<file path="config.mk">
export PLATFORM = ihp-sg13g2
export DESIGN_NAME = ft600_bus_sched
export DESIGN_NICKNAME = d
export VERILOG_FILES = /design/src/rtl/ft600_pkg.sv /design/src/rtl/ft600_skid_fifo.sv /design/src/rtl/ft600_bus_sched.sv
export SDC_FILE = /design/constraint.sdc
export NUM_CORES = 1
export LEC_CHECK = 0
export BUFFER_PORTS_ARGS = -buffer_cell sg13g2_buf_4
export CAP_MARGIN = 20
export CORE_ASPECT_RATIO = 2
export CORE_MARGIN = 18
export CORE_UTILIZATION = 57
export DETAILED_ROUTE_END_ITERATION = 12
export GPL_TIMING_DRIVEN = 1
export PLACE_DENSITY = 0.91
export SLEW_MARGIN = 5
export SYNTH_ARGS = -nofsm -noshare
export SYNTH_HDL_FRONTEND = slang
export SYNTH_SLANG_ARGS = --single-unit
export TNS_END_PERCENT = 30
</file>
<file path="constraint.sdc">
create_clock -name CLK -period 1.5 [get_ports CLK]
set_input_delay 0.075 -clock CLK [delete_from_list [all_inputs] [get_ports CLK]]
set_output_delay 0.075 -clock CLK [all_outputs]
set_load 0.01 [all_outputs]
</file>
<file path="src/rtl/ft600_pkg.sv">
// Shared types and constants for the FT600 245-synchronous FIFO bus scheduler.
package ft600_pkg;

  localparam int FT_DATA_W = 16;

  typedef enum logic [2:0] {
    ST_IDLE  = 3'd0,
    ST_RD_OE = 3'd1,
    ST_READ  = 3'd2,
    ST_WR    = 3'd3,
    ST_TURN  = 3'd4
  } ft_state_e;

endpackage

</file>
<file path="src/rtl/ft600_skid_fifo.sv">
// Small power-of-two FIFO that absorbs read beats arriving from the FT600 while
// the client stream is stalled; supports push and pop on the same edge.
module ft600_skid_fifo #(
  parameter int DEPTH = 4,
  parameter int WIDTH = 16
) (
  input  logic                     clk,
  input  logic                     rst,
  input  logic                     push,
  input  logic                     pop,
  input  logic [WIDTH-1:0]         wdata,
  output logic [WIDTH-1:0]         rdata,
  output logic [$clog2(DEPTH):0]   count,
  output logic                     empty
);

  localparam int AW = $clog2(DEPTH);
  localparam logic [AW:0]   CNT_FULL = (AW+1)'(DEPTH);
  localparam logic [AW:0]   CNT_ZERO = (AW+1)'(0);
  localparam logic [AW:0]   CNT_ONE  = (AW+1)'(1);
  localparam logic [AW-1:0] PTR_ONE  = AW'(1);

  logic [WIDTH-1:0] mem [DEPTH];
  logic [AW-1:0]    wr_ptr_r;
  logic [AW-1:0]    rd_ptr_r;
  logic [AW:0]      count_r;
  logic             pop_ok_s;
  logic             push_ok_s;

  assign empty     = (count_r == CNT_ZERO);
  assign pop_ok_s  = pop && !empty;
  // A full FIFO still accepts a push when the head leaves on the same edge.
  assign push_ok_s = push && ((count_r != CNT_FULL) || pop_ok_s);
  assign rdata     = mem[rd_ptr_r];
  assign count     = count_r;

  // Storage array; contents are don't-care until the pointers cover them.
  always_ff @(posedge clk) begin
    if (push_ok_s) begin
      mem[wr_ptr_r] <= wdata;
    end
  end

  // Pointer and occupancy bookkeeping.
  always_ff @(posedge clk or posedge rst) begin
    if (rst) begin
      wr_ptr_r <= '0;
      rd_ptr_r <= '0;
      count_r  <= '0;
    end else begin
      if (push_ok_s) begin
        wr_ptr_r <= wr_ptr_r + PTR_ONE;
      end
      if (pop_ok_s) begin
        rd_ptr_r <= rd_ptr_r + PTR_ONE;
      end
      if (push_ok_s && !pop_ok_s) begin
        count_r <= count_r + CNT_ONE;
      end else if (pop_ok_s && !push_ok_s) begin
        count_r <= count_r - CNT_ONE;
      end else begin
        count_r <= count_r;
      end
    end
  end

endmodule

</file>
<file path="src/rtl/ft600_bus_sched.sv">
// Shares the FT600 16-bit data bus between the host-to-FPGA read stream and the
// FPGA-to-host write stream, with burst fairness and bus turnaround cycles.
module ft600_bus_sched
  import ft600_pkg::*;
#(
  parameter int MAX_BURST  = 256,
  parameter int SKID_DEPTH = 4
) (
  input  logic                 CLK,
  input  logic                 RST,
  input  logic                 usb_rxf,
  input  logic                 usb_txe,
  output logic                 usb_rd_n,
  output logic                 usb_wr_n,
  output logic                 usb_oe_n,
  input  logic [FT_DATA_W-1:0] iov_O,
  output logic [FT_DATA_W-1:0] iov_I,
  output logic                 iov_T,
  output logic                 rx_enq__ENA,
  output logic [FT_DATA_W-1:0] rx_enq_v,
  input  logic                 rx_enq__RDY,
  input  logic                 tx_enq__ENA,
  input  logic [FT_DATA_W-1:0] tx_enq_v,
  output logic                 tx_enq__RDY
);

  localparam int CW  = $clog2(MAX_BURST + 1);
  localparam int FAW = $clog2(SKID_DEPTH);
  localparam logic [CW-1:0] CNT_ONE    = CW'(1);
  localparam logic [CW-1:0] CNT_MAX    = CW'(MAX_BURST);
  localparam logic [FAW:0]  FIFO_ADMIT = (FAW+1)'(SKID_DEPTH - 3);
  localparam logic [FAW:0]  FIFO_STOP  = (FAW+1)'(SKID_DEPTH - 1);

  ft_state_e              state_r;
  ft_state_e              state_s;
  logic [CW-1:0]          burst_cnt_r;
  logic [CW-1:0]          burst_cnt_s;
  logic                   last_wr_r;
  logic                   last_wr_s;
  logic                   oe_n_r;
  logic                   rd_n_r;
  logic                   wr_n_r;
  logic                   t_r;
  logic [FT_DATA_W-1:0]   dout_r;
  logic [FT_DATA_W-1:0]   dout_s;
  logic                   valid_r;
  logic                   valid_s;

  logic                   capture_s;
  logic                   fifo_pop_s;
  logic                   fifo_empty_s;
  logic [FAW:0]           fifo_cnt_s;
  logic [FAW:0]           fifo_after_s;
  logic                   rd_elig_s;
  logic                   wr_elig_s;
  logic                   tx_rdy_s;
  logic                   tx_acc_s;
  logic                   commit_s;

  ft600_skid_fifo #(
    .DEPTH (SKID_DEPTH),
    .WIDTH (FT_DATA_W)
  ) u_skid (
    .clk   (CLK),
    .rst   (RST),
    .push  (capture_s),
    .pop   (fifo_pop_s),
    .wdata (iov_O),
    .rdata (rx_enq_v),
    .count (fifo_cnt_s),
    .empty (fifo_empty_s)
  );

  // rd_n is low only in READ, so a low strobe with data present is a beat.
  assign capture_s    = !rd_n_r && !usb_rxf;
  assign fifo_pop_s   = !fifo_empty_s && rx_enq__RDY;
  assign fifo_after_s = fifo_cnt_s + {{FAW{1'b0}}, capture_s} - {{FAW{1'b0}}, fifo_pop_s};
  assign rd_elig_s    = !usb_rxf && (fifo_cnt_s <= FIFO_ADMIT);
  assign wr_elig_s    = tx_enq__ENA && !usb_txe;

  assign valid_r  = !wr_n_r;
  assign tx_rdy_s = (state_r == ST_WR) && (!valid_r || !usb_txe) && (burst_cnt_r < CNT_MAX);
  assign tx_acc_s = tx_enq__ENA && tx_rdy_s;
  assign commit_s = valid_r && !usb_txe;

  assign rx_enq__ENA = fifo_pop_s;
  assign tx_enq__RDY = tx_rdy_s;
  assign usb_oe_n    = oe_n_r;
  assign usb_rd_n    = rd_n_r;
  assign usb_wr_n    = wr_n_r;
  assign iov_T       = t_r;
  assign iov_I       = dout_r;

  // Arbitration and burst-termination decisions.
  always_comb begin
    state_s     = state_r;
    burst_cnt_s = burst_cnt_r;
    last_wr_s   = last_wr_r;
    case (state_r)
      ST_IDLE: begin
        if (rd_elig_s && wr_elig_s) begin
          state_s = last_wr_r ? ST_RD_OE : ST_WR;
        end else if (rd_elig_s) begin
          state_s = ST_RD_OE;
        end else if (wr_elig_s) begin
          state_s = ST_WR;
        end else begin
          state_s = ST_IDLE;
        end
      end
      ST_RD_OE: begin
        state_s = ST_READ;
      end
      ST_READ: begin
        if (capture_s) begin
          burst_cnt_s = burst_cnt_r + CNT_ONE;
        end else begin
          burst_cnt_s = burst_cnt_r;
        end
        if (usb_rxf || (fifo_after_s >= FIFO_STOP) || (burst_cnt_s == CNT_MAX)) begin
          state_s   = ST_TURN;
          last_wr_s = 1'b0;
        end else begin
          state_s = ST_READ;
        end
      end
      ST_WR: begin
        if (tx_acc_s) begin
          burst_cnt_s = burst_cnt_r + CNT_ONE;
        end else begin
          burst_cnt_s = burst_cnt_r;
        end
        // An accepted beat always stays in WR until it has been committed.
        if (!valid_r && !tx_acc_s &&
            (!tx_enq__ENA || (burst_cnt_r == CNT_MAX) || usb_txe)) begin
          state_s   = ST_TURN;
          last_wr_s = 1'b1;
        end else begin
          state_s = ST_WR;
        end
      end
      ST_TURN: begin
        state_s     = ST_IDLE;
        burst_cnt_s = '0;
      end
      default: begin
        state_s     = ST_IDLE;
        burst_cnt_s = '0;
        last_wr_s   = 1'b0;
      end
    endcase
  end

  // Write beat register: load on accept, drop on commit, otherwise hold.
  always_comb begin
    valid_s = valid_r;
    dout_s  = dout_r;
    if (tx_acc_s) begin
      valid_s = 1'b1;
      dout_s  = tx_enq_v;
    end else if (commit_s) begin
      valid_s = 1'b0;
    end else begin
      valid_s = valid_r;
    end
  end

  // Pin strobes are decoded from the next state so they change with it.
  always_ff @(posedge CLK or posedge RST) begin
    if (RST) begin
      state_r     <= ST_IDLE;
      burst_cnt_r <= '0;
      last_wr_r   <= 1'b0;
      oe_n_r      <= 1'b1;
      rd_n_r      <= 1'b1;
      wr_n_r      <= 1'b1;
      t_r         <= 1'b1;
      dout_r      <= '0;
    end else begin
      state_r     <= state_s;
      burst_cnt_r <= burst_cnt_s;
      last_wr_r   <= last_wr_s;
      oe_n_r      <= !((state_s == ST_RD_OE) || (state_s == ST_READ));
      rd_n_r      <= (state_s != ST_READ);
      wr_n_r      <= !valid_s;
      t_r         <= (state_s != ST_WR);
      dout_r      <= dout_s;
    end
  end

endmodule

</file>
==> impl_summary.md, run 1 <==
Finish
The number of filler cells placed in the layout is 543. The final layout contains 597 nets. The layout overhead on the synthesized area is 30.6%. The share of post-route cells with drive strength above 1 is 0.198. The summed area of non-filler cells in the final layout is 11,600 um2.

Measured on the finished design, the core utilization comes to 0.760. The number of diodes is 0. The post-route non-filler standard cell count is 565.

Timing
The final count of pins violating max slew came to 0. The accumulated negative setup slack is 0 ns. Setup violations remaining at the end of the flow were counted as 0. The share of the clock period used by the worst path is 0.911. The worst slew margin relative to its limit is 0.872. Based on the critical path, the design can be clocked at up to 732 MHz.

For the pin with the worst max-slew slack, the measured transition is 0.320 ns. Setup repair after global routing left no endpoint under its margin. Subtracting the final worst setup slack from the clock period gives 1.37 ns. The worst setup skew after layout is 0.00521 ns. The number of hold violations in the final report is 0.

The max-fanout violation count is 1.

Synthesis
The number of register bits inferred by synthesis is 104. The commonest register cell after synthesis is dfrbpq_1. The synthesized area divided by synthesized cell count is 24.4 um2. The number of warnings reported in the yosys synthesis log is 1.

The commonest cells after synthesis are dfrbpq_1 (104), mux2_1 (81), o21ai_1 (19), mux4_1 (16), nor2_1 (16). The cell area that synthesis handed to floorplanning was 8890 um2. The number of instances in the synthesized netlist is 365. Summed over all instances, the cell type with the most area after synthesis is dfrbpq_1. The dominant cell by count in the synthesized netlist is dfrbpq_1.

Yosys attributes the largest share of cell area to dfrbpq_1 (57%), mux2_1 (17%), mux4_1 (6.9%). The area fraction of the dominant cell type after synthesis is 0.573. The share of the Yosys chip area taken by registers is 0.573. The distinct cell type count after synthesis is 38.

Critical path
At the worst endpoint, the required time is 1.68 ns. For the worst flop-to-flop path, the logic depth is 6. At the worst endpoint, the arrival time is 1.55 ns. The endpoint identified for the worst register-to-register timing path is u_skid.mem[3][14]$_DFFE_PP_.

The internal reg-to-reg setup slack is 0.13 ns. The startpoint kind of the worst setup timing path is a register. The startpoint of the worst register-to-register path is u_skid.count[2]$_DFFE_PP0P_. The kind of critical path is reg2reg. In this run the worst path has a maximum fanout of 8.

The worst setup path is captured at a register.

Floorplan
The region available for standard cell placement spans 15,300 um2. The total number of tap cells is 0. 76 I/O pins were placed. The number of rows created at floorplan is 46. The vertical extent of the die is 213 um. Measured along the x axis, the die boundary spans 124 um. The initial core utilization is 0.582.

The die covers 26,400 um2.

Power and ir drop
Summing internal, switching and leakage power gives 0.0115 W. The share of power burned in the clock network is 0.207. For this design the total switching power over the nets is 0.00251 W. Of the total power, the share spent switching nets is 0.218. The total power per unit cell area is 995 nW/um2. The combinational fraction of design power is 0.280.

In this run the static leakage power is 344 nW. The worst IR drop on VDD is 0.00994 V. The part of the power in registers is 0.513. Internal power comes to 0.00903 W.

Global route
The total routing usage reported by global routing is 0.0919. The via count of the first global-routing pass came to 3,648. The number of antenna violations at the first check in global routing is 0.

The maximum number of pins on one net before global-route repair is 17. The remaining global-route overflow is 0. The first global-routing pass estimated 26,400 um of wire.

Clock tree
In this run the post-CTS setup repair buffer count came out at 0. After clock tree synthesis, the repair step resized 0 gates. The number of buffers created by CTS is 17. The clock tree synthesis step divided the H-tree into 4 levels. After clock tree synthesis, the clock-pin slew on the worst setup and hold paths is 0.03 ns.

TritonCTS built the clock tree. Buffers inserted to repair hold after CTS numbered 32. CTS placed an instance of buf_8 at the clock tree root. The worst-skew pair later-pin latency is 0.30 ns. In this run the deepest clock path goes through 2 buffers. The clock drives 104 sinks.

Min path
The endpoint with the worst hold slack is usb_wr_n$_DFF_PP1_. The worst hold-check path type is in2reg. In this run the most critical hold path is launched from tx_enq__ENA. The worst hold path stage count is 3.

Drt
The routed length per instance is 29.8 um. The post-route Metal2 wirelength is 9870 um. After detailed routing, the number of remaining DRC violations is 0. The total routed wirelength is 16,900 um. For this block, the initial DRC count from the detailed router was 274.

The detail route stage leaves a number of antenna-violating nets equal to 0. The Metal4 routed wirelength is 959 um. After detailed routing, the Metal3 layer carries 6010 um of wire. Dividing the detail-routed via count by the number of cells gives 6.03.

The number of vias after detailed routing is 3,409. The iteration count of the initial detailed-routing pass is 4. The highest routing layer actually used is Metal5.

Run status
The flow ran to the end, but the final reports show violations. The final reports fail on fanout limit.

Place
The placement-stage cell area is 10,300 um2. The port buffer count is 75. The number of placed instances, taps included, is 508. The routability congestion estimate from global placement is 0.562. The placed wire-length estimate after detailed placement is 12,000 um.

Job
The tool flagged a number of max-cap violations equal to 0.
[logic make-up after synthesis]
kind of cell,share of synthesized area
flops,0.573
mux,0.234
simple gates,0.0798
compound gates,0.0490
buf+inv,0.0502
xor+xnor,0.0131
other cells,0.000817
[power by group through the flow]
stage	Clock [W]	Sequential, W	Combinational (W)
3_5_place_dp	0	0.00594	0.00314
5_1_grt	0.00253	0.00602	0.00348
4_1_cts	0.00243	0.00592	0.00323
6_report	0.00239	0.00592	0.00323
3_3_place_gp	0	0.00589	0.00306
2_1_floorplan	0	0.00579	0.00205
[worst max-delay path: stages (launching register included)]
cell	delay [ns]
dfrbpq_1	0.32
inv_8	0.05
nor4_2	0.20
nor2_2	0.12
nand3_1	0.07
buf_1	0.26
mux2_1	0.23
[cell type report]
| type | count | area, um2 | area share |
|---|---|---|---|
| Sequential cell | 104 | 5090 | 0.439 |
| Timing Repair Buffer | 134 | 1830 | 0.158 |
| Tie cell | 64 | 464 | 0.0400 |
| Inverter | 13 | 83.5 | 0.00719 |
| Clock inverter | 8 | 43.5 | 0.00375 |
| Clock buffer | 17 | 749 | 0.0646 |
| Multi-Input combinational cell | 225 | 3340 | 0.288 |
[state kept, by name, indices dropped and copies added, names as in the netlist]
signal	cells
iov_I	16
usb_wr_n	1
state_r	3
burst_cnt_r	9
u_skid.count	3
u_skid.wr_ptr_r	2
u_skid.rd_ptr_r	2
usb_rd_n	1
iov_T	1
usb_oe_n	1
last_wr_r	1
u_skid.mem	64
[worst max path at each step]
stage / from / end / cells past startpoint
after detailed placement: u_skid.count[2]$_DFFE_PP0P_ / u_skid.mem[1][14]$_DFFE_PP_ / 7
after CTS: u_skid.count[2]$_DFFE_PP0P_ / u_skid.mem[1][14]$_DFFE_PP_ / 7
after floorplan: u_skid.count[2]$_DFFE_PP0P_ / u_skid.mem[1][10]$_DFFE_PP_ / 9
after global routing: burst_cnt_r[5]$_DFFE_PP0P_ / state_r[2]$_DFF_PP0_ / 6
final: u_skid.count[2]$_DFFE_PP0P_ / u_skid.mem[3][14]$_DFFE_PP_ / 6
after global placement: usb_rd_n$_DFF_PP1_ / u_skid.mem[0][14]$_DFFE_PP_ / 4
[per-layer routing]
layer | track usage | vias to the layer above
Metal5 | 0 | -
Metal4 | 0.00357 | 2
Metal1 | - | 1729
Metal2 | 0.276 | 1565
Metal3 | 0.110 | 113
[layout by cell type, fill, tap and decap left out, drive strengths merged, types with 9 or more instances in the layout]
master	n
a21oi	17
buf	119
dfrbpq	104
dlygate4sd3	32
inv	21
mux2	81
mux4	16
nand2	16
nand2b	9
nor2	18
o21ai	19
tiehi	64
[per-stage QoR]
stage | hold slack, ns | worst slack, ns
2_1_floorplan | 0.204 | 0.394
3_3_place_gp | 0.269 | 0.200
3_5_place_dp | 0.270 | 0.156
4_1_cts | 0.0248 | 0.127
5_1_grt | 0.0605 | 0.0209
6_report | 0.0590 | 0.133
Note: power is estimated with default switching activity, not from simulation.
==> inputs of run 2 (changes only) <==
ABC_AREA = 1   (was not set)
BUFFER_PORTS_ARGS = not set   (was -buffer_cell sg13g2_buf_4)
CORE_UTILIZATION = 60   (was 57)
DONT_BUFFER_PORTS = 1   (was not set)
PLACE_DENSITY = 0.89   (was 0.91)
==> run 2 against run 1 <==
The run ends with fanout limit, setup timing unresolved. Core utilization shrank 1.7 points. Design area decreased by 3.3%. Final cell count increased by 29%. Die area shrank 1.5%. Highest routed layer is now Metal4.
==> impl_summary.md, run 2 <==
Run status
The run finished, with violations left. The final reports fail on fanout limit, setup timing.

Finish
The number of nets in the finished design came to 762 (+28%). The summed area of non-filler cells in the final layout is 11,200 um2 (-3.3%). The number of diodes was 0 (unchanged).

The flip-flop count of the largest register after layout is 64 (unchanged). The layout overhead on the synthesized area is 22.2%. Leaving out fill and tap cells, the most frequent cells in the layout are nand2_1 (140), dfrbpq_1 (100), o21ai_1 (72). The leading cell type in the layout, fill and taps excluded is nand2_1. Counting flops per register, the top entry is u_skid.mem.

The share of post-route cells with drive strength above 1 is 0.0753 (-0.123).

Floorplan
The initial core utilization was 0.608 (+0.0256). The x dimension of the die is 123 um (-0.68%). The total number of tap cells is 0 (unchanged).

The number of I/O pins is 76 (unchanged). The vertical extent of the die was 211 um (-0.79%). The number of rows created at floorplan is 46 (unchanged).

The area inside the core boundary is 15,100 um2 (-1.1%). The area enclosed by the die boundary is 26,000 um2 (-1.5%).

Clock tree
TritonCTS built the clock tree. The maximum clock insertion buffer count is 2 (unchanged). The number of buffers created by CTS is 17 (unchanged). The tree is rooted in a buf_8. The worst-skew pair later-pin latency was 0.30 ns (about the same). The depth of the CTS H-tree came to 4 (unchanged). The clock sink count is 104 (unchanged). The clock-pin slew on the worst setup and hold paths is 0.03 ns (about the same).

Timing
The max-fanout violation count is 1 (unchanged). The worst slew margin relative to its limit was 0.880 (+0.00759). Setup repair after global routing could not meet its margin everywhere. The achievable frequency came to 640 MHz (-13%).

The share of the clock period used by the worst path came to 1.04 (+0.130). The worst slack on hold paths is 0.0299 ns (-0.0291 ns). The final count of pins violating max slew is 0 (unchanged). The number of hold violations in the final report is 0 (unchanged). The worst setup skew after layout is 0.0148 ns (+0.00957 ns).

The slack of the critical path is -0.0626 ns (-0.196 ns). The number of setup violations in the final report is 4 (+4). The slew of the pin with the lowest slew margin came to 0.301 ns (-0.0190 ns). The clock period minus worst slack is 1.56 ns (+0.196 ns).

Critical path
The startpoint of the worst register-to-register path is burst_cnt_r[0]$_DFFE_PP0P_. The internal reg-to-reg setup slack is -0.06 ns (-0.20 ns). Traced cell by cell, the critical path runs through buf_2 > nand3_1 > nand2_1 > nand3_1 > nor2_1 > nand2_1 > nor2_1 > nand2_1 > nor2_1 > nand3_1 > nand3_1 > nand3_1 > nand2_2 > nand2_2. The worst stage delay on the critical path came to 0.20 ns (-0.12 ns). The worst reg2reg path depth is 14 (+8). The critical path's most frequent cell is nand3_1.

The kind of critical path is reg2reg. On the critical path the largest part of the delay comes from simple AND/OR/NAND/NOR gates. The startpoint kind of the worst setup timing path is a register. The slowest cell on the critical path is dfrbpq_2. The endpoint identified for the worst register-to-register timing path is usb_oe_n$_DFF_PP1_. The worst path buffer plus inverter count is 1 (-1).

The critical path endpoint category is a register. The required time of the worst setup path is 1.68 ns (about the same). The critical path data arrival time is 1.74 ns (+0.19 ns). The top fanout value on the critical path is 4 (-4).

Power and ir drop
The share of power burned in the clock network is 0.216 (+0.009). The net switching fraction of the power is 0.271 (+0.0536). The part of the power in registers is 0.547 (+0.034). The combinational fraction of design power is 0.238 (-0.042). The overall power after layout is 0.0112 W (-3.2%). The worst IR drop on VDD is 0.00884 V (-11%). The total power per unit cell area is 996 nW/um2 (+0.18%). The leakage power is 329 nW (-4.4%).

The internal power summed over all cells came to 0.00815 W (-9.8%). The net switching power figure is 0.00303 W (+21%).

Synthesis
The sequential cell area fraction in the yosys report is 0.555 (-0.0181). The distinct cell type count after synthesis was 29 (-24%). The total standard cell area after synthesis came to 9180 um2 (+3.3%). Sorting the synthesized cells by area gives the leading types as dfrbpq_1 (56%), nand2_1 (11%), o21ai_1 (7.1%).

The number of warnings reported in the yosys synthesis log is 1 (unchanged). Among all flip-flop cells after synthesis, the most frequent one is dfrbpq_1. The synthesized area divided by synthesized cell count came to 15.9 um2 (-35%).

The area fraction of the dominant cell type after synthesis was 0.555 (-0.0181). The number of instances in the synthesized netlist was 577 (+58%). The biggest area contributor in the post-synthesis netlist is dfrbpq_1. The dominant cell by count in the synthesized netlist is nand2_1.

The commonest cells after synthesis are nand2_1 (141), dfrbpq_1 (104), o21ai_1 (72), inv_1 (52), a21oi_1 (43). The number of register bits inferred by synthesis was 104 (unchanged).

Drt
The Metal4 routed wirelength is 982 um (+2.4%). The routed length per instance is 24.4 um (-18%). The total routed wirelength is 17,800 um (+5.6%).

The iteration count of the initial detailed-routing pass is 4 (unchanged). The remaining antenna violation count is 0 (unchanged). The post-route Metal2 wirelength is 9580 um (-2.9%). The number of vias after detailed routing is 4,335 (+27%).

The length of routed Metal3 wiring is 7240 um (+20%). The number of violations reported at the end of detailed-routing iteration 0 is 329 (+20%). The DRC violation count after routing is 0 (unchanged). The via count normalized by instance count is 5.94 (-1.6%).

Min path
The worst hold path terminates at u_skid.count[1]$_DFFE_PP0P_. The critical hold path startpoint is rx_enq__RDY. The worst hold-check path type is in2reg. The worst hold path stage count is 3 (unchanged).

Global route
The maximum number of pins on one net before global-route repair came to 17 (unchanged). The number of antenna violations at the first check in global routing was 0 (unchanged). The remaining global-route overflow is 0 (unchanged).

The via count of the first global-routing pass came to 4,194 (+15%). The wire length of the first global-routing pass is 27,800 um (+5.4%). The total routing usage reported by global routing came to 0.0953 (+0.00338).

Place
The routability congestion estimate from global placement is 0.586 (+4.2%). The placement-stage cell area is 9770 um2 (-5.0%). The port buffer count was 0 (-100%). The placed wire-length estimate after detailed placement came to 12,800 um (+6.6%).

Job
The total of max-cap violations is 0 (unchanged).
run 2: cell types whose count changed after synthesis, sizes merged, moves of 16 or more:
cell	change
nand2	+134
mux2	-65
o21ai	+53
inv	+40
a21oi	+27
a22oi	+26
nand3	+22
mux4	-16
run 2: through the flow:
step	utilization	std cells	TNS (ns)	worst slack [ns]
final	0.743	730	-0.214	-0.0626
after floorplan	-	640	0	0.188
after global routing	0.743	730	-1.11	-0.192
after global placement	0.647	663	0	0.00828
after CTS	0.740	727	0	0.0132
after detailed placement	0.647	663	-0.152	-0.0532
run 2: worst reg2reg max path, delay by kind of cell (launching register included):
| kind | cells | stage delay [ns] |
|---|---|---|
| flip-flops | 1 | 0.20 |
| buffers and inverters | 1 | 0.10 |
| AND/OR/NAND/NOR | 13 | 1.15 |
run 2: routing by layer:
layer	part of all wire	track usage
Metal5	0	0
Metal3	0.41	0.134
Metal4	0.055	0.00411
Metal2	0.54	0.260
run 2: cell type report:
type / count / area (um2)
clock buffer: 17 / 749
clock inverter: 8 / 43.5
fill: 629 / 3890
inverter: 53 / 292
multi-input combinational: 384 / 3470
sequential: 104 / 5100
tie: 64 / 464
timing repair buffer: 100 / 1100
run 2: repair_timing:
item / CTS / global route
endpoints found under the hold margin: 82 / 0
cloned: 0 / 0
setup buffers: 4 / 3
gates resized for setup: 3 / 8
hold buffers: 35 / 0
pin swaps: 3 / 4
endpoints found under the setup margin: 8 / 61
run 2: worst max path at each step:
| stage | startpoint | end | slack [ns] | cells after the start |
|---|---|---|---|---|
| 2_1_floorplan | burst_cnt_r[0]$_DFFE_PP0P_ | usb_oe_n$_DFF_PP1_ | 0.19 | 14 |
| 3_3_place_gp | burst_cnt_r[0]$_DFFE_PP0P_ | usb_rd_n$_DFF_PP1_ | 0.008 | 13 |
| 3_5_place_dp | burst_cnt_r[0]$_DFFE_PP0P_ | usb_oe_n$_DFF_PP1_ | -0.05 | 13 |
| 4_1_cts | burst_cnt_r[2]$_DFFE_PP0P_ | usb_oe_n$_DFF_PP1_ | 0.01 | 14 |
| 5_1_grt | burst_cnt_r[0]$_DFFE_PP0P_ | usb_oe_n$_DFF_PP1_ | -0.19 | 14 |
| 6_report | burst_cnt_r[0]$_DFFE_PP0P_ | usb_oe_n$_DFF_PP1_ | -0.06 | 14 |
run 2: power by group through the flow:
stage	registers (W)	clock network, W	logic [W]
finish	0.00611	0.00241	0.00266
global route	0.00620	0.00253	0.00301
CTS	0.00610	0.00243	0.00260
detailed placement	0.00613	0	0.00248
global placement	0.00608	0	0.00236
floorplan	0.00590	0	0.00199
run 2: cells by family (layout without fill, tap and decap cells):
kind of cell,after synthesis,after routing,synth area share
muxes,16,16,0.0316
xor gates and xnor gates,6,6,0.00949
and+or+nand+nor,218,218,0.188
DFF,104,104,0.555
other,1,64,0.000791
buffers and inverters,88,178,0.0666
AOI/OAI and AO/OA,144,144,0.148
==> inputs of run 3 (changes only) <==
BUFFER_PORTS_ARGS = -buffer_cell sg13g2_buf_4   (was not set)
CORE_UTILIZATION = 52   (was 60)
DONT_BUFFER_PORTS = not set   (was 1)
PLACE_DENSITY = 0.87   (was 0.89)
clock period = 1.4 ns   (was 1.5 ns; I/O delays follow)
==> run 3 against run 2 <==
The flow still finishes with violations (fanout limit, setup timing). Die area is 12% higher. Sequential cell count stayed put. Clock power up 6%. Worst hold slack worse by 0.015 ns. Sequential power up 5.2%.
==> impl_summary.md, run 3 (synthesized netlist as in run 2, its figures left out) <==
Place
The placed wire-length estimate after detailed placement is 14,600 um (+15%). The worst slack at placement is -0.0558 ns (-0.00260 ns). The total placed cells including tap cells came to 755 (+14%). The routability congestion estimate from global placement is 0.562 (-4.1%).

The port buffer count came to 75 (+75). The placement-stage cell area was 11,000 um2 (+13%).

Critical path
The family of cells with the greatest summed delay on the critical path is simple AND/OR/NAND/NOR gates. The most numerous cell type found on the critical path is nand3_1. The worst stage delay on the critical path was 0.19 ns (about the same). The worst setup path is captured at a register. The worst path buffer plus inverter count is 4 (+3). The worst reg2reg path depth is 13 (-1).

The internal reg-to-reg setup slack came to -0.1 ns (-0.04 ns). In this run the critical register-to-register path is launched from burst_cnt_r[3]$_DFFE_PP0P_. The slowest cell on the critical path is dfrbpq_1.

The total stage count of the critical path is 13 (-1). STA classifies the critical path startpoint as a register. The required time of the worst setup path is 1.57 ns (-0.11 ns). The critical path in this run is classified as reg2reg.

The critical path data arrival time is 1.67 ns (-0.07 ns). Walking the worst path, the cells encountered are inv_2 > nor3_2 > nand3_1 > buf_2 > nor2b_2 > nand2_2 > nand2_1 > inv_2 > a21oi_2 > nand3_1 > nand3_1 > nand3_1 > buf_1. The top fanout value on the critical path is 3 (-1).

In this run the critical register-to-register path is captured at state_r[1]$_DFF_PP0_.

Timing
Setup repair after global routing could not meet its margin everywhere. The number of hold violations in the final report is 0 (unchanged). The max-fanout violation count was 1 (unchanged).

The final count of pins violating max slew came to 0 (unchanged). The worst slew margin relative to its limit is 0.902 (+0.0227). The achievable frequency was 668 MHz (+4.3%). The share of the clock period used by the worst path is 1.07 (+0.0281). The slew of the pin with the lowest slew margin is 0.245 ns (-0.0568 ns). The number of setup violations in the final report came to 5 (+1).

The worst setup skew after layout was 0.00615 ns (-0.00864 ns). The slack of the critical path is -0.0977 ns (-0.0351 ns). The clock period minus worst slack is 1.50 ns (-0.0649 ns).

Power and ir drop
The leakage power was 410 nW (+25%). The worst IR drop on VDD is 0.0404 V (+360%). The total power per unit cell area is 1050 nW/um2 (+5.1%).

Global route
The total routing usage reported by global routing is 0.0926 (-0.00266). The remaining global-route overflow was 0 (unchanged). The maximum number of pins on one net before global-route repair is 17 (unchanged). The wire length of the first global-routing pass is 30,600 um (+9.9%). The number of antenna violations at the first check in global routing was 0 (unchanged).

The via count of the first global-routing pass is 4,599 (+9.7%).

Finish
The flip-flop count of the largest register after layout was 64 (unchanged). The number of filler cells placed in the layout was 775 (+23%). The core utilization of the finished layout was 0.713 (-0.0302). The library cell used most frequently in the layout, excluding fill and tap cells, is nand2_1.

In the layout the commonest cells are nand2_1 (135), dfrbpq_1 (101), buf_4 (81). The layout overhead on the synthesized area is 34.6%. The post-route non-filler standard cell count came to 816 (+12%). The register with the most flip-flops is u_skid.mem. The share of post-route cells with drive strength above 1 is 0.183 (+0.107).

The summed area of non-filler cells in the final layout is 12,400 um2 (+10%). The number of nets in the finished design was 848 (+11%). The number of diodes is 0 (unchanged).

Clock tree
The CTS tree is done. The depth of the CTS H-tree is 4 (unchanged). The clock sink count is 104 (unchanged). The number of buffers created by CTS is 17 (unchanged). The clock-pin slew on the worst setup and hold paths came to 0.03 ns (about the same). The clock root buffer is buf_8.

The maximum clock insertion buffer count is 2 (unchanged). The worst-skew pair later-pin latency is 0.29 ns (about the same).

Floorplan
The x dimension of the die came to 130 um (+5.3%). The number of I/O pins is 76 (unchanged). The vertical extent of the die is 224 um (+6.1%). The area enclosed by the die boundary is 29,100 um2 (+12%). The total number of tap cells is 0 (unchanged). The area inside the core boundary is 17,300 um2 (+15%). The initial core utilization is 0.529 (-0.0782). The number of rows created at floorplan is 49 (+6.5%).

Drt
The Metal4 routed wirelength is 1540 um (+57%). The remaining antenna violation count is 0 (unchanged). The number of vias after detailed routing is 4,822 (+11%).

The via count normalized by instance count is 5.91 (-0.49%). The post-route Metal2 wirelength is 11,100 um (+16%). The length of routed Metal3 wiring is 6940 um (-4.1%). The number of violations reported at the end of detailed-routing iteration 0 was 322 (-2.1%).

The routed length per instance is 24.1 um (-1.3%). The total routed wirelength is 19,600 um (+10%). The iteration count of the initial detailed-routing pass is 5 (+1). The DRC violation count after routing is 0 (unchanged).

Min path
The worst hold path stage count is 3 (unchanged). The critical hold path startpoint is iov_O[2]. The worst hold path belongs to the class in2reg. The endpoint with the worst hold slack is u_skid.mem[2][2]$_DFFE_PP_.

Run status
The run finished, with violations left. The checks that failed: fanout limit, setup timing.

Job
The total of max-cap violations was 0 (unchanged).
[run 3: changes by cell type in the layout (fill, tap and decap cells not counted), sizes merged]
| cell | delta |
|---|---|
| buf | +98 |
| dlygate4sd3 | -12 |
[run 3: area by class of cell]
cell class / instances / area, um2 / area share
Sequential cell: 104 / 5100 / 0.413
Multi-Input combinational cell: 384 / 3500 / 0.283
Timing Repair Buffer: 186 / 2200 / 0.178
Clock buffer: 17 / 749 / 0.0607
Tie cell: 64 / 464 / 0.0376
Inverter: 53 / 298 / 0.0241
Clock inverter: 8 / 43.5 / 0.00353
[run 3: tightest hold or removal path: stages]
cell     delay (ns)
buf_4          0.06
inv_1          0.07
o21ai_1        0.07
[run 3: worst max path at each step]
stage                           end  slack [ns]                        from
3_3_place_gp     usb_oe_n$_DFF_PP1_        0.03  burst_cnt_r[0]$_DFFE_PP0P_
6_report       state_r[1]$_DFF_PP0_        -0.1  burst_cnt_r[3]$_DFFE_PP0P_
2_1_floorplan    usb_oe_n$_DFF_PP1_        0.09  burst_cnt_r[0]$_DFFE_PP0P_
3_5_place_dp     usb_oe_n$_DFF_PP1_       -0.06  burst_cnt_r[0]$_DFFE_PP0P_
5_1_grt          usb_oe_n$_DFF_PP1_       -0.20  burst_cnt_r[1]$_DFFE_PP0P_
4_1_cts          usb_oe_n$_DFF_PP1_       -0.07  burst_cnt_r[0]$_DFFE_PP0P_
[run 3: through the flow]
| step | setup TNS, ns | total power, W | hold slack, ns |
|---|---|---|---|
| finish | -0.395 | 0.0129 | 0.0144 |
| floorplan | 0 | 0.00845 | 0.183 |
| global route | -1.10 | 0.0135 | 0.000790 |
| detailed placement | -0.156 | 0.0101 | 0.265 |
| CTS | -0.224 | 0.0128 | 0.0000877 |
| global placement | 0 | 0.00989 | 0.261 |
[run 3: timing repair]
item,4_1_cts,5_1_grt
setup endpoints to repair,5,50
resized for setup,6,22
pin swaps,6,8
hold buffers,23,0
hold endpoints to repair,26,0
setup buffers,5,8
[run 3: metal layers]
layer / global-route usage / part of all wire / vias up
Metal4: 0.00738 / 0.079 / 0
Metal1: - / - / 2397
Metal3: 0.110 / 0.35 / 237
Metal5: 0 / 0 / -
Metal2: 0.277 / 0.57 / 2188
[run 3: where the power goes]
group          switching (W)  total, W  internal [W]
registers           0.000527   0.00643       0.00591
clock network       0.000836   0.00256       0.00173
logic                0.00213   0.00394       0.00180
